==> src/rtl/ov7670_fb_ctrl.sv <==
// ov7670_fb_ctrl -- frame-buffer sequencer for the 1-bit camera frame RAM.
//
// Write side: turns the binarised OV7670 pixel stream into RAM writes with
// linear addresses. A Start pulse arms capture of the next frame. Capture
// begins on a VSYNC rising edge and ends after V_ACTIVE lines, or earlier on
// the next VSYNC rising edge, which also sets ShortFrame.
// Read side: (RdX,RdY) requests are answered two cycles later on RdValid/RdData.
// The read side runs independently of the capture state.
//
// Ports:
//   Clock, Reset            rising-edge clock; asynchronous active-high reset
//   Start                   arms capture (ignored while Busy)
//   Busy, FrameDone         capture in progress; one-cycle end-of-capture pulse
//   ShortFrame              sticky: last capture was cut short by VSYNC
//   CamVsync, CamHref       camera sync inputs
//   CamPixValid, CamPix     pixel strobe (qualified by CamHref) and pixel bit
//   RdReq, RdX, RdY         read request and coordinates
//   RdValid, RdData         read response, two cycles after RdReq
//   RamWE/RamWAddr/RamDIn   RAM write port
//   RamRAddr/RamDOut        RAM read port (one-cycle registered read data)
//
// Build option: define OV7670_FB_CONTINUOUS_EN for continuous capture. DONE
// then re-arms for the next frame, and a Start pulse while Busy stops capture
// after the current frame.

module ov7670_fb_ctrl #(
   parameter int H_ACTIVE = 640,
   parameter int V_ACTIVE = 480,
   parameter int AW       = 19,
   parameter int XW       = 10,
   parameter int YW       = 9
) (
   input  logic          Clock,
   input  logic          Reset,
   input  logic          Start,
   output logic          Busy,
   output logic          FrameDone,
   output logic          ShortFrame,
   input  logic          CamVsync,
   input  logic          CamHref,
   input  logic          CamPixValid,
   input  logic          CamPix,
   input  logic          RdReq,
   input  logic [XW-1:0] RdX,
   input  logic [YW-1:0] RdY,
   output logic          RdValid,
   output logic          RdData,
   output logic          RamWE,
   output logic [AW-1:0] RamWAddr,
   output logic          RamDIn,
   output logic [AW-1:0] RamRAddr,
   input  logic          RamDOut
);

   localparam int CW = $clog2(H_ACTIVE + 1);
   localparam int RW = $clog2(V_ACTIVE + 1);
   localparam logic [CW-1:0] COL_MAX   = CW'(H_ACTIVE);
   localparam logic [RW-1:0] ROW_MAX   = RW'(V_ACTIVE);
   localparam logic [RW-1:0] ROW_LAST  = RW'(V_ACTIVE - 1);
   localparam logic [AW-1:0] LINE_STEP = AW'(H_ACTIVE);
   localparam logic [XW:0]   X_LIM     = (XW+1)'(H_ACTIVE);
   localparam logic [YW:0]   Y_LIM     = (YW+1)'(V_ACTIVE);

   typedef enum logic [1:0] {IDLE, ARM, CAPTURE, DONE} state_t;

   state_t        state, stateNext;
   logic          vsyncQ, vsyncPrev, hrefQ, hrefPrev;
   logic          vsyncRise, hrefFall;
   logic [CW-1:0] col;
   logic [RW-1:0] row;
   logic [AW-1:0] lineBase;
   logic          pixStrobe, rowDone, shortExit, startAccept, pixWrite;
   logic          rdInRange, rdReqQ, rdOkQ, rdOk2;
   logic [AW-1:0] rdAddr;
`ifdef OV7670_FB_CONTINUOUS_EN
   logic          stopReq;
`endif

   // Sync inputs are registered once. Edges are taken between that copy and
   // the copy one cycle older.
   // NOTE: every clocked block uses non-blocking (<=) assignments, so each
   // register samples the values from before the edge regardless of the
   // order in which the blocks are evaluated.
   always_ff @(posedge Clock or posedge Reset) begin
      if (Reset) begin
         vsyncQ    <= 1'b0;
         vsyncPrev <= 1'b0;
         hrefQ     <= 1'b0;
         hrefPrev  <= 1'b0;
      end else begin
         vsyncQ    <= CamVsync;
         vsyncPrev <= vsyncQ;
         hrefQ     <= CamHref;
         hrefPrev  <= hrefQ;
      end
   end

   assign vsyncRise = vsyncQ & ~vsyncPrev;
   assign hrefFall  = ~hrefQ & hrefPrev;
   assign pixStrobe = CamHref & CamPixValid;

   // The line counter reaches V_ACTIVE either already, or on this cycle's
   // HREF fall. Either way it takes priority over a concurrent VSYNC edge.
   assign rowDone = (row == ROW_MAX) || (hrefFall && (row == ROW_LAST));

   // NOTE: every output of this block gets a default before the case
   // statement. Without that, a path that skips an assignment would infer a latch.
   always_comb begin
      stateNext   = state;
      startAccept = 1'b0;
      shortExit   = 1'b0;
      case (state)
         IDLE: begin
            if (Start) begin
               stateNext   = ARM;
               startAccept = 1'b1;
            end
         end
         ARM: begin
            if (vsyncRise) stateNext = CAPTURE;
         end
         CAPTURE: begin
            if (rowDone) begin
               stateNext = DONE;
            end else if (vsyncRise) begin
               stateNext = DONE;
               shortExit = 1'b1;
            end
         end
         DONE: begin
`ifdef OV7670_FB_CONTINUOUS_EN
            stateNext = stopReq ? IDLE : ARM;
`else
            stateNext = IDLE;
`endif
         end
         default: stateNext = IDLE;
      endcase
   end

   // Pixels beyond H_ACTIVE are dropped. No write happens in the cycle that
   // ends a line or the frame.
   assign pixWrite = (state == CAPTURE) && pixStrobe && (col < COL_MAX) &&
                     !rowDone && !vsyncRise && !hrefFall;

   assign FrameDone = (state == DONE);
`ifdef OV7670_FB_CONTINUOUS_EN
   assign Busy = (state != IDLE) && !((state == DONE) && stopReq);
`else
   assign Busy = (state == ARM) || (state == CAPTURE);
`endif

   always_ff @(posedge Clock or posedge Reset) begin
      if (Reset) begin
         state      <= IDLE;
         ShortFrame <= 1'b0;
      end else begin
         state <= stateNext;
         if (startAccept)    ShortFrame <= 1'b0;
         else if (shortExit) ShortFrame <= 1'b1;
      end
   end

`ifdef OV7670_FB_CONTINUOUS_EN
   // A Start pulse while Busy requests a stop at the end of the current frame.
   always_ff @(posedge Clock or posedge Reset) begin
      if (Reset)                                   stopReq <= 1'b0;
      else if (startAccept || (state == DONE && stopReq)) stopReq <= 1'b0;
      else if (Start && Busy)                      stopReq <= 1'b1;
   end
`endif

   // Counters hold at zero outside CAPTURE, so every capture starts at
   // address 0. The line base grows by H_ACTIVE on each HREF fall, which
   // avoids a multiplier on the write side.
   always_ff @(posedge Clock or posedge Reset) begin
      if (Reset) begin
         col      <= '0;
         row      <= '0;
         lineBase <= '0;
      end else if (state != CAPTURE) begin
         col      <= '0;
         row      <= '0;
         lineBase <= '0;
      end else if (hrefFall) begin
         col      <= '0;
         row      <= row + RW'(1);
         lineBase <= lineBase + LINE_STEP;
      end else if (pixWrite) begin
         col <= col + CW'(1);
      end
   end

   always_ff @(posedge Clock or posedge Reset) begin
      if (Reset) begin
         RamWE    <= 1'b0;
         RamWAddr <= '0;
         RamDIn   <= 1'b0;
      end else begin
         RamWE <= pixWrite;
         if (pixWrite) begin
            RamWAddr <= lineBase + AW'(col);
            RamDIn   <= CamPix;
         end
      end
   end

   // Read pipeline. Out-of-range requests still return RdValid but leave
   // RamRAddr unchanged and force RdData to 0.
   assign rdInRange = ({1'b0, RdX} < X_LIM) && ({1'b0, RdY} < Y_LIM);
   assign rdAddr    = AW'(RdY) * LINE_STEP + AW'(RdX);

   always_ff @(posedge Clock or posedge Reset) begin
      if (Reset) begin
         rdReqQ   <= 1'b0;
         rdOkQ    <= 1'b0;
         rdOk2    <= 1'b0;
         RdValid  <= 1'b0;
         RamRAddr <= '0;
      end else begin
         rdReqQ  <= RdReq;
         rdOkQ   <= RdReq & rdInRange;
         RdValid <= rdReqQ;
         rdOk2   <= rdOkQ;
         if (RdReq && rdInRange) RamRAddr <= rdAddr;
      end
   end

   assign RdData = RdValid & rdOk2 & RamDOut;

endmodule

==> config.mk <==
export PLATFORM = asap7
export DESIGN_NAME = ov7670_fb_ctrl
export DESIGN_NICKNAME = d
export VERILOG_FILES = /design/src/rtl/ov7670_fb_ctrl.sv
export SDC_FILE = /design/constraint.sdc
export NUM_CORES = 1
export LEC_CHECK = 0
export BUFFER_PORTS_ARGS = -buffer_cell BUFx2_ASAP7_75t_R
export CORE_UTILIZATION = 45
export CORNER = WC
export DETAILED_ROUTE_END_ITERATION = 10
export PLACE_DENSITY = 0.66
export REMOVE_ABC_BUFFERS = 1
export SETUP_SLACK_MARGIN = 40.0
export SYNTH_ARGS = -nofsm -noshare
export SYNTH_HDL_FRONTEND = slang
export SYNTH_SLANG_ARGS = --single-unit
==> constraint.sdc <==
# times in ps, capacitances in fF
create_clock -name Clock -period 830 [get_ports Clock]
set_input_delay 41.5 -clock Clock [delete_from_list [all_inputs] [get_ports Clock]]
set_output_delay 41.5 -clock Clock [all_outputs]
set_load 1 [all_outputs]
==> qor.csv, run 1 <==
stage;metric;value;unit
run_status;status;finished clean;
sta;slew_viol_final;0;
routing;firstDrtPassIters;4;
sta;fmax;1580;MHz
clock_tree;cts_tree;done;
routing;ant_nets;0;
setup_path;r2r_end;RamWAddr[5];
routing;wl;1.09;mm
setup_path;r2r-start;state[1];
grt;grt-ovfl-total;0;
routing;via_per_inst;6.11;
setup_path;r2r_cells;7;
power_and_ir_drop;p_leak;0.782;uW
synth;synth_warnings;1;
die;die_w;14.2;um
synth;yosys-top-cells-count;DFFASRHQNx1, INVx1, OA21x2, AND2x2, NAND2x1;
place;dp_hpwl;818;um
synth;synth_compound_area_frac;0.151;
synth;ys_seq_area_frac;0.464;
clock_tree;cts.clk_slew.worst_paths;38;ps
synth;ys_types;40;
grt;grt_pass1_wl;1.85;mm
final_layout;drive_gt1_frac;0.393;
clock_tree;clockRootBuffer;BUFx4;
clock_tree;cts_buffers;9;
power_and_ir_drop;power_density;2860;nW/um2
sta;worstMarginPinSlew;213;ps
place;dp_cells;677;
sta;rsz0062_at_grt;no;
routing;vias;4361;
sta;slew_headroom;0.334;
clock_tree;ctsResizeCount;0;
clock_tree;clk_latency;94;ps
setup_path;cp.required;895;ps
synth;synth-simple-area-share;0.206;
flow_run;maxCapViolations;0;
synth;yosysMostFrequentCell;DFFASRHQNx1;
setup_path;crit_end;RamWAddr[5];
clock_tree;clkSinkCount;82;
grt;grt_max_degree;43;
setup_path;worstPathMaxFanout;31;
place;port_buffers;72;
final_layout;fin_cells;714;
routing;drc;0;
die;start_util;0.464;
die;num_rows;44;
synth;synth_cells;453;
sta;hold_violations;0;
grt;first_global_vias;4249;
setup_path;cp-end-kind;register;
synth;yosysTopAreaCellShare;0.464;
setup_path;startpoint;state[1];
routing;routedWlPerCell;1.53;um
die;io_pins;73;
sta;setup_viol;0;
synth;synth_top_area_cell;DFFASRHQNx1;
setup_path;rrSetupSlack;199;ps
synth;synth.area.top_cells;DFFASRHQNx1, XOR2x2, OA21x2;
synth;synthFlopType;DFFASRHQNx1;
synth;synthesis.area;67.0;um2
synth;synth_xor_area_frac;0.0935;
synth;ys_seq_elements;82;
synth;synthArstFlopShare;1.00;
grt;track_usage;0.0710;
clock_tree;htree_num_levels;3;
final_layout;fillCellCount;784;
clock_tree;cts_setup_buffers;0;
synth;synth_comb_area_leader;simple AND/OR/NAND/NOR gates;
hold_path;hold_path.class;in2reg;
setup_path;critical_path_class;reg2reg;
die;die_h;14.2;um
die;design.die.area;202;um2
power_and_ir_drop;ir_worst_vdd;0.753;mV
final_layout;fin_nets;654;
setup_path;cp-start-kind;register;
final_layout;diodes;0;
sta;fin_skew;7.42;ps
sta;period_minus_slack;631;ps
sta;setup_tns;0;ps
sta;post-route-period-util;0.761;
routing;drt_iter0_drc;75;
place;globalplace.congestion;0.530;
synth;synthAdderAreaFrac;0.0181;
final_layout;area_growth;19.9;%
die;coreArea;144;um2
synth;syn-mean-instance-area;0.148;um2
clock_tree;cts_buffer_depth;2;
setup_path;cp.arrival;696;ps
==> stage by stage <==
step	cell area [um2]	setup slack, ps	utilization	power [uW]	hold slack (ps)
after floorplan	69.0	196	-	150	22.6
after global placement	77.1	194	0.534	173	48.8
after detailed placement	77.1	183	0.534	174	49.2
after CTS	80.2	199	0.555	232	0.463
after global routing	80.4	172	0.557	241	7.10
final	80.4	199	0.557	230	8.47
==> cells in the final DEF (no fill, tap or decap), types with 5 or more instances in the layout <==
| cell | netlist | final |
|---|---|---|
| OAI21x1 | 16 | 16 |
| AND2x2 | 28 | 28 |
| TIEHIx1 | 1 | 82 |
| XOR2x2 | 23 | 23 |
| NAND2x1 | 27 | 27 |
| BUFx4 | 0 | 9 |
| INVx1 | 66 | 64 |
| DFFASRHQNx1 | 82 | 82 |
| NOR2x1 | 9 | 9 |
| OR2x2 | 20 | 20 |
| OR3x1 | 23 | 23 |
| OA211x2 | 5 | 5 |
| OA21x2 | 29 | 29 |
| BUFx2 | 13 | 95 |
| AND3x1 | 26 | 26 |
| AO21x1 | 19 | 19 |
| XNOR2x2 | 15 | 15 |
==> state kept, by name (all words and copies together) (netlist names), 2 cells and up <==
| signal | flops |
|---|---|
| row | 9 |
| RamRAddr | 19 |
| RamWAddr | 19 |
| state | 2 |
| col | 10 |
| lineBase | 12 |
==> kinds of logic after synthesis <==
kind of cell,after synthesis
DFF,82
xor gates and xnor gates,39
and+or+nand+nor,150
adders and majority gates,7
other,1
buffers and inverters,86
AOI/OAI and AO/OA,88
==> what timing repair did <==
item,in CTS,in global routing
hold buffers,19,3
setup endpoints to repair,0,0
hold endpoints to repair,53,3
==> power breakdown <==
group	internal [uW]	leakage [uW]	switching, uW	total [uW]
Sequential	86.7	0.175	7.63	94.5
Combinational	41.8	0.577	35.4	77.7
Clock	27.0	0.0299	30.9	57.9
Total	155	0.782	73.9	230
==> layout make-up <==
| type | instances | area, um2 | share of cell area |
|---|---|---|---|
| tie | 82 | 3.59 | 0.0446 |
| tap | 88 | 2.57 | 0.0319 |
| sequential | 82 | 31.1 | 0.387 |
| timing repair buffer | 96 | 7.01 | 0.0872 |
| clock buffer | 12 | 1.47 | 0.0183 |
| multi-input combinational | 284 | 31.4 | 0.391 |
| clock inverter | 3 | 0.262 | 0.00326 |
| inverter | 67 | 2.99 | 0.0372 |
==> worst min-delay path by stage <==
stage | to | slack (ps) | cells after the start | start
5_1_grt | ShortFrame | 7 | 4 | Start
2_1_floorplan | hrefQ | 23 | 0 | CamHref
3_3_place_gp | vsyncQ | 49 | 1 | CamVsync
6_report | ShortFrame | 8 | 4 | Start
3_5_place_dp | vsyncQ | 49 | 1 | CamVsync
4_1_cts | RamRAddr[3] | 0.5 | 3 | RdX[3]
==> metal layers <==
layer | track usage | vias to the layer above | wire, um
M7 | 0 | - | 0
M6 | 0 | 0 | 0
M5 | 0.0241 | 0 | 39
M4 | 0.0271 | 46 | 82
M3 | 0.145 | 179 | 551
M2 | 0.151 | 2419 | 417
M1 | - | 1717 | -
==> critical path, cell delays in order, from the launching register on <==
cell and delay (ps):
DFFASRHQNx1 119, INVx1 33, AND2x2 76, OA211x2 97, NAND3x1 81, INVx2 110
NAND2x1 39, OA21x2 38
Note: power is estimated with default switching activity, not from simulation.
==> run 2, diff against run 1 <==
--- a/config.mk
+++ b/config.mk
@@ -5,11 +5,12 @@
 export SDC_FILE = /design/constraint.sdc
 export NUM_CORES = 1
 export LEC_CHECK = 0
+export ABC_AREA = 1
 export BUFFER_PORTS_ARGS = -buffer_cell BUFx2_ASAP7_75t_R
 export CORE_UTILIZATION = 45
 export CORNER = WC
 export DETAILED_ROUTE_END_ITERATION = 10
-export PLACE_DENSITY = 0.66
+export PLACE_DENSITY = 0.65
 export REMOVE_ABC_BUFFERS = 1
 export SETUP_SLACK_MARGIN = 40.0
 export SYNTH_ARGS = -nofsm -noshare
==> constraint.sdc (replaced) <==
# times in ps, capacitances in fF
create_clock -name Clock -period 590 [get_ports Clock]
set_input_delay 29.5 -clock Clock [delete_from_list [all_inputs] [get_ports Clock]]
set_output_delay 29.5 -clock Clock [all_outputs]
set_load 1 [all_outputs]
==> run 2 against run 1 <==
Effect of this change: synthesized area up 9.9%; combinational power rose by 58%; wire length up 15%; critical path depth is 1 higher; sequential cell count unchanged; final area rose by 9.8%; total power rose by 37%; largest cell class unchanged.
==> qor.csv, run 2 <==
stage;metric;value;unit
final_layout;fin_nets;748;
power_and_ir_drop;pwr-share-clk;0.254;
clock_tree;cts_tree;done;
sta;worst_slack;59.3;ps
setup_path;cp-start-kind;register;
sta;hold_violations;0;
synth;syn-mean-instance-area;0.138;um2
power_and_ir_drop;p_int;186;uW
die;die_h;14.8;um
power_and_ir_drop;p_sw_frac;0.409;
power_and_ir_drop;ir_worst_vdd;1.14;mV
sta;slew_viol_final;0;
synth;synth_top_area_cell;DFFASRHQNx1;
synth;synth_cells;532;
setup_path;path_buf_inv;1;
synth;synthesis.area;73.7;um2
synth;ys_types;38;
place;dp_hpwl;939;um
grt;first_global_vias;4881;
clock_tree;cts_buffers;9;
die;design.die.area;219;um2
routing;vias;4953;
place;dp_cells;768;
final_layout;drive_gt1_frac;0.305;
place;port_buffers;72;
place;globalplace.congestion;0.546;
grt;grt_max_degree;67;
routing;via_per_inst;6.08;
routing;ant_nets;0;
sta;worstMarginPinSlew;242;ps
sta;post-route-period-util;0.900;
grt;track_usage;0.0755;
synth;synth.area.top_cells;DFFASRHQNx1, OAI21x1, INVx1;
power_and_ir_drop;p_comb_frac;0.390;
final_layout;diodes;0;
power_and_ir_drop;p_seq_frac;0.355;
clock_tree;cts.clk_slew.worst_paths;42;ps
setup_path;path_cells;OR3x1, OR3x1, OAI21x1, AOI21x1, NAND3x2, BUFx4, XOR2x2, NOR2x1;
setup_path;worst_path_max_delay_cell;DFFASRHQNx1;
hold_path;hold_path.class;in2async;
setup_path;cpMostUsedCell;OR3x1;
final_layout;reg.largest.list;RamRAddr: 19 flops, RamWAddr: 19 flops, lineBase: 12 flops;
power_and_ir_drop;p_leak;0.871;uW
clock_tree;cts_buffer_depth;2;
die;io_pins;73;
setup_path;cp.arrival;595;ps
routing;firstDrtPassIters;3;
clock_tree;htree_num_levels;3;
setup_path;worst_path_largest_cell_delay;113;ps
clock_tree;clk_latency;96;ps
power_and_ir_drop;p_sw;129;uW
power_and_ir_drop;power_density;3590;nW/um2
setup_path;cp.required;655;ps
sta;slew_headroom;0.244;
final_layout;final_common_cell;BUFx2;
synth;yosysMostFrequentCell;INVx1;
sta;rsz0062_at_grt;no;
grt;grt_pass1_wl;2.13;mm
flow_run;maxCapViolations;0;
synth;synthArstFlopShare;1.00;
clock_tree;clkSinkCount;82;
final_layout;area_growth;19.8;%
synth;ys_seq_elements;82;
die;start_util;0.456;
clock_tree;cts_setup_buffers;0;
grt;grt-ovfl-total;0;
final_layout;fillCellCount;868;
synth;synthFlopType;DFFASRHQNx1;
final_layout;final_cell_mix;BUFx2, INVx1, DFFASRHQNx1, TIEHIx1, OAI21x1;
routing;routedWlPerCell;1.54;um
synth;ys_seq_area_frac;0.422;
die;coreArea;162;um2
sta;fmax;1880;MHz
die;num_rows;47;
die;die_w;14.8;um
setup_path;cp-end-kind;register;
synth;synth_warnings;1;
final_layout;multiInputGateArea;35.7;um2
final_layout;fin_cells;815;
synth;yosysTopAreaCellShare;0.422;
final_layout;seq_area;31.1;um2
clock_tree;clockRootBuffer;BUFx4;
sta;period_minus_slack;531;ps
setup_path;worst_path_dominant_cell_family;simple AND/OR/NAND/NOR gates;
setup_path;worstPathMaxFanout;22;
routing;drc;0;
run_status;status;finished clean;
routing;drt_iter0_drc;90;
sta;setup_viol;0;
routing;wl;1.26;mm
sta;fin_skew;7.18;ps
setup_path;critical_path_class;reg2reg;
sta;setup_tns;0;ps
place;place_ws;-36.0;ps
synth;yosys-top-cells-count;INVx1, DFFASRHQNx1, OAI21x1, NAND2x1, NOR2x1;
sta;timing.hold.ws;5.98;ps
-- run 2: worst paths after layout --
path,from,end,slack (ps),cells past startpoint
setup / recovery,row[2],col[0],59,8
hold / removal,Reset,RamWAddr[3],6,3
setup reg to reg,row[2],col[0],59,8
hold reg to reg,rdOkQ,rdOk2,62,1
max in group asynchronous,Reset,RamWAddr[17],420,4
min in group Clock,CamPix,RamDIn,7,5
-- run 2: layout make-up --
class	count	area share
inverters	107	0.0552
well taps	94	0.0311
tie cells	82	0.0406
clock inverters	6	0.00892
flip-flops and latches	82	0.352
repair buffers	114	0.0947
clock buffers	10	0.0127
multi-input cells	320	0.404
-- run 2: metrics by stage --
stage                     total power [uW]  utilization  cell area, um2
after floorplan                        205            -            75.1
after global placement                 235        0.519            84.0
after detailed placement               236        0.519            84.0
after CTS                              318        0.544            88.0
after global routing                   330        0.546            88.2
final                                  316        0.546            88.2
-- run 2: worst reg2reg max path: stages (launching register included) --
cell and delay, ps:
DFFASRHQNx1 113, OR3x1 63, OR3x1 54, OAI21x1 26, AOI21x1 41, NAND3x2 36
BUFx4 86, XOR2x2 63, NOR2x1 16
-- run 2: cell families after synthesis --
logic type,count (synthesis),share of synthesized area
adder cells (fa/ha/maj),6,0.0146
AND/OR/NAND/NOR,160,0.212
flip-flops,82,0.422
XOR/XNOR,35,0.0768
other,1,0.000594
AO/OA/AOI/OAI,119,0.181
buffers and inverters,129,0.0938
-- run 2: power groups by stage --
stage          combinational (uW)  clock (uW)  sequential (uW)
3_5_place_dp                  121           0              115
5_1_grt                       131        86.2              113
4_1_cts                       124        82.2              113
3_3_place_gp                  120           0              115
2_1_floorplan                90.2           0              114
6_report                      123        80.5              112
-- run 2: timing repair --
item                                    in CTS  in global routing
hold buffers                                29                  2
endpoints found under the hold margin       78                  2
endpoints found under the setup margin       0                  9
gates resized for setup                      0                  2
-- run 2: routing by layer --
metal	GRT usage	vias up	routed length (um)
M5	0.0248	0	42
M4	0.0251	57	89
M1	-	1934	-
M3	0.163	181	671
M7	0	-	0
M2	0.154	2781	455
M6	0	0	0
==> run 3, diff against run 2 <==
--- a/config.mk
+++ b/config.mk
@@ -7,10 +7,12 @@
 export LEC_CHECK = 0
 export ABC_AREA = 1
 export BUFFER_PORTS_ARGS = -buffer_cell BUFx2_ASAP7_75t_R
+export CELL_PAD_IN_SITES_DETAIL_PLACEMENT = 0
+export CELL_PAD_IN_SITES_GLOBAL_PLACEMENT = 1
 export CORE_UTILIZATION = 45
 export CORNER = WC
 export DETAILED_ROUTE_END_ITERATION = 10
-export PLACE_DENSITY = 0.65
+export PLACE_DENSITY = 0.78
 export REMOVE_ABC_BUFFERS = 1
 export SETUP_SLACK_MARGIN = 40.0
 export SYNTH_ARGS = -nofsm -noshare
==> run 3 against run 2 <==
Effect of this change: worst setup slack improved by 14 ps; combinational power barely moved; clock skew fell by 0.83 ps; register-to-register slack improved by 14 ps; largest power group unchanged.
==> qor.csv, run 3 (synthesis results as in run 2) <==
stage;metric;value;unit
power_and_ir_drop;total_power;312;uW
sta;post-route-period-util;0.875;
setup_path;r2r_cells;8;
routing;firstDrtPassIters;3;
setup_path;cp.required;657;ps
sta;fin_skew;6.35;ps
grt;grt_use_m2;0.156;
grt;gr-max-usage-layer;M3;
setup_path;cp.arrival;583;ps
routing;via_per_inst;6.00;
place;placed_area;84.1;um2
clock_tree;cts.clk_slew.worst_paths;44;ps
place;globalplace.congestion;0.560;
die;design.die.area;219;um2
setup_path;worst_path_max_delay_cell;DFFASRHQNx1;
grt;grt_pass1_wl;2.11;mm
sta;fmax;1940;MHz
sta;period_minus_slack;516;ps
final_layout;final_cell_area;88.1;um2
sta;slew_headroom;0.283;
die;start_util;0.456;
power_and_ir_drop;ir_worst_vdd;1.08;mV
setup_path;path_buf_inv;2;
final_layout;reg.largest.list;RamRAddr: 19 flops, RamWAddr: 19 flops, lineBase: 12 flops;
final_layout;final_common_cell;BUFx2;
routing;wl;1.25;mm
sta;hold_violations;0;
setup_path;path_cells;NAND2x1, INVx2, NAND2x2, NAND2x2, INVx2, AND3x1, AND3x1, OA21x2;
sta;rsz0062_at_grt;no;
power_and_ir_drop;p_leak;0.874;uW
flow_run;maxCapViolations;0;
power_and_ir_drop;power_density;3540;nW/um2
setup_path;cp_num_cells;8;
clock_tree;htree_num_levels;3;
grt;grt_use_m4;0.0179;
grt;track_usage;0.0747;
routing;drc;0;
setup_path;critical_path_class;reg2reg;
sta;setup_tns;0;ps
routing;ant_nets;0;
grt;first_global_vias;4902;
die;io_pins;73;
place;port_buffers;72;
sta;setup_viol;0;
sta;slew_viol_final;0;
die;coreArea;162;um2
run_status;status;finished clean;
final_layout;final_cell_mix;BUFx2, INVx1, DFFASRHQNx1, TIEHIx1, OAI21x1;
die;die_h;14.8;um
die;die_w;14.8;um
die;num_rows;47;
grt;grt_max_degree;50;
grt;grt-ovfl-total;0;
clock_tree;cts_buffer_depth;2;
routing;routedWlPerCell;1.53;um
setup_path;cp-end-kind;register;
place;dp_hpwl;939;um
setup_path;cp-start-kind;register;
sta;worstMarginPinSlew;229;ps
hold_path;hold_path.class;in2async;
clock_tree;clockRootBuffer;BUFx4;
routing;drt_iter0_drc;97;
setup_path;worst_path_dominant_cell_family;simple AND/OR/NAND/NOR gates;
final_layout;area_growth;19.6;%
final_layout;diodes;0;
clock_tree;clk_latency;95;ps
clock_tree;cts_tree;done;
final_layout;fin_nets;748;
final_layout;fillCellCount;891;
final_layout;drive_gt1_frac;0.305;
clock_tree;clkSinkCount;82;
routing;vias;4894;
grt;grt_use_m3;0.158;
clock_tree;cts_buffers;9;
setup_path;worstPathMaxFanout;13;
setup_path;worst_path_largest_cell_delay;131;ps
## run 3: cell count changes in the layout (fill, tap and decap cells not counted), sizes merged
cell | before | now
INV | 112 | 114
CKINVDC | 1 | 0
BUF | 124 | 123
## run 3: worst paths after layout
kind,startpoint,to,slack (ps)
setup / recovery,state[0],lineBase[17],74
hold / removal,Reset,rdOk2,7
setup reg to reg,state[0],lineBase[17],74
hold reg to reg,rdOkQ,rdOk2,67
max in group asynchronous,Reset,row[0],396
min in group Clock,CamPix,RamDIn,7
## run 3: per-stage QoR
step / util / std cells / hold WS, ps / setup slack [ps]
after CTS: 0.543 / 813 / 1.30 / 43.9
after floorplan: - / 591 / 10.6 / -104
after global placement: 0.520 / 767 / 36.2 / -25.5
after detailed placement: 0.520 / 767 / 36.6 / -36.5
after global routing: 0.545 / 815 / 0.282 / 48.7
final: 0.545 / 815 / 6.79 / 73.7
## run 3: cell type report
type                            count  area [um2]  share of cell area
Tie cell                           82        3.59              0.0407
Tap cell                           94        2.74              0.0311
Timing Repair Buffer              114        8.56              0.0972
Clock inverter                      7       0.656             0.00745
Inverter                          107        4.86              0.0551
Multi-Input combinational cell    320        35.7               0.405
Clock buffer                        9       0.919              0.0104
Sequential cell                    82        31.1               0.353
## run 3: layer usage
metal  wire, um  part of all wire  vias up
M2          457              0.37     2704
M4           81             0.065       58
M7            0                 0        -
M5           56             0.045        0
M3          651              0.52      199
M6            0                 0        0
M1            -                 -     1933
## run 3: what timing repair did
action | 4_1_cts | 5_1_grt
gates resized for setup | 0 | 2
hold buffers | 30 | 1
hold endpoints to repair | 62 | 1
setup buffers | 0 | 1
endpoints found under the setup margin | 0 | 13
## run 3: worst min-delay path, cell delays in order
cell	delay, ps
BUFx2	23
BUFx2	29
INVx3	81
## run 3: report_power, final
| part | internal (uW) | switching, uW | total (uW) |
|---|---|---|---|
| combinational | 51.1 | 72.2 | 124 |
| sequential | 104 | 8.20 | 113 |
| clock | 27.0 | 48.7 | 75.7 |
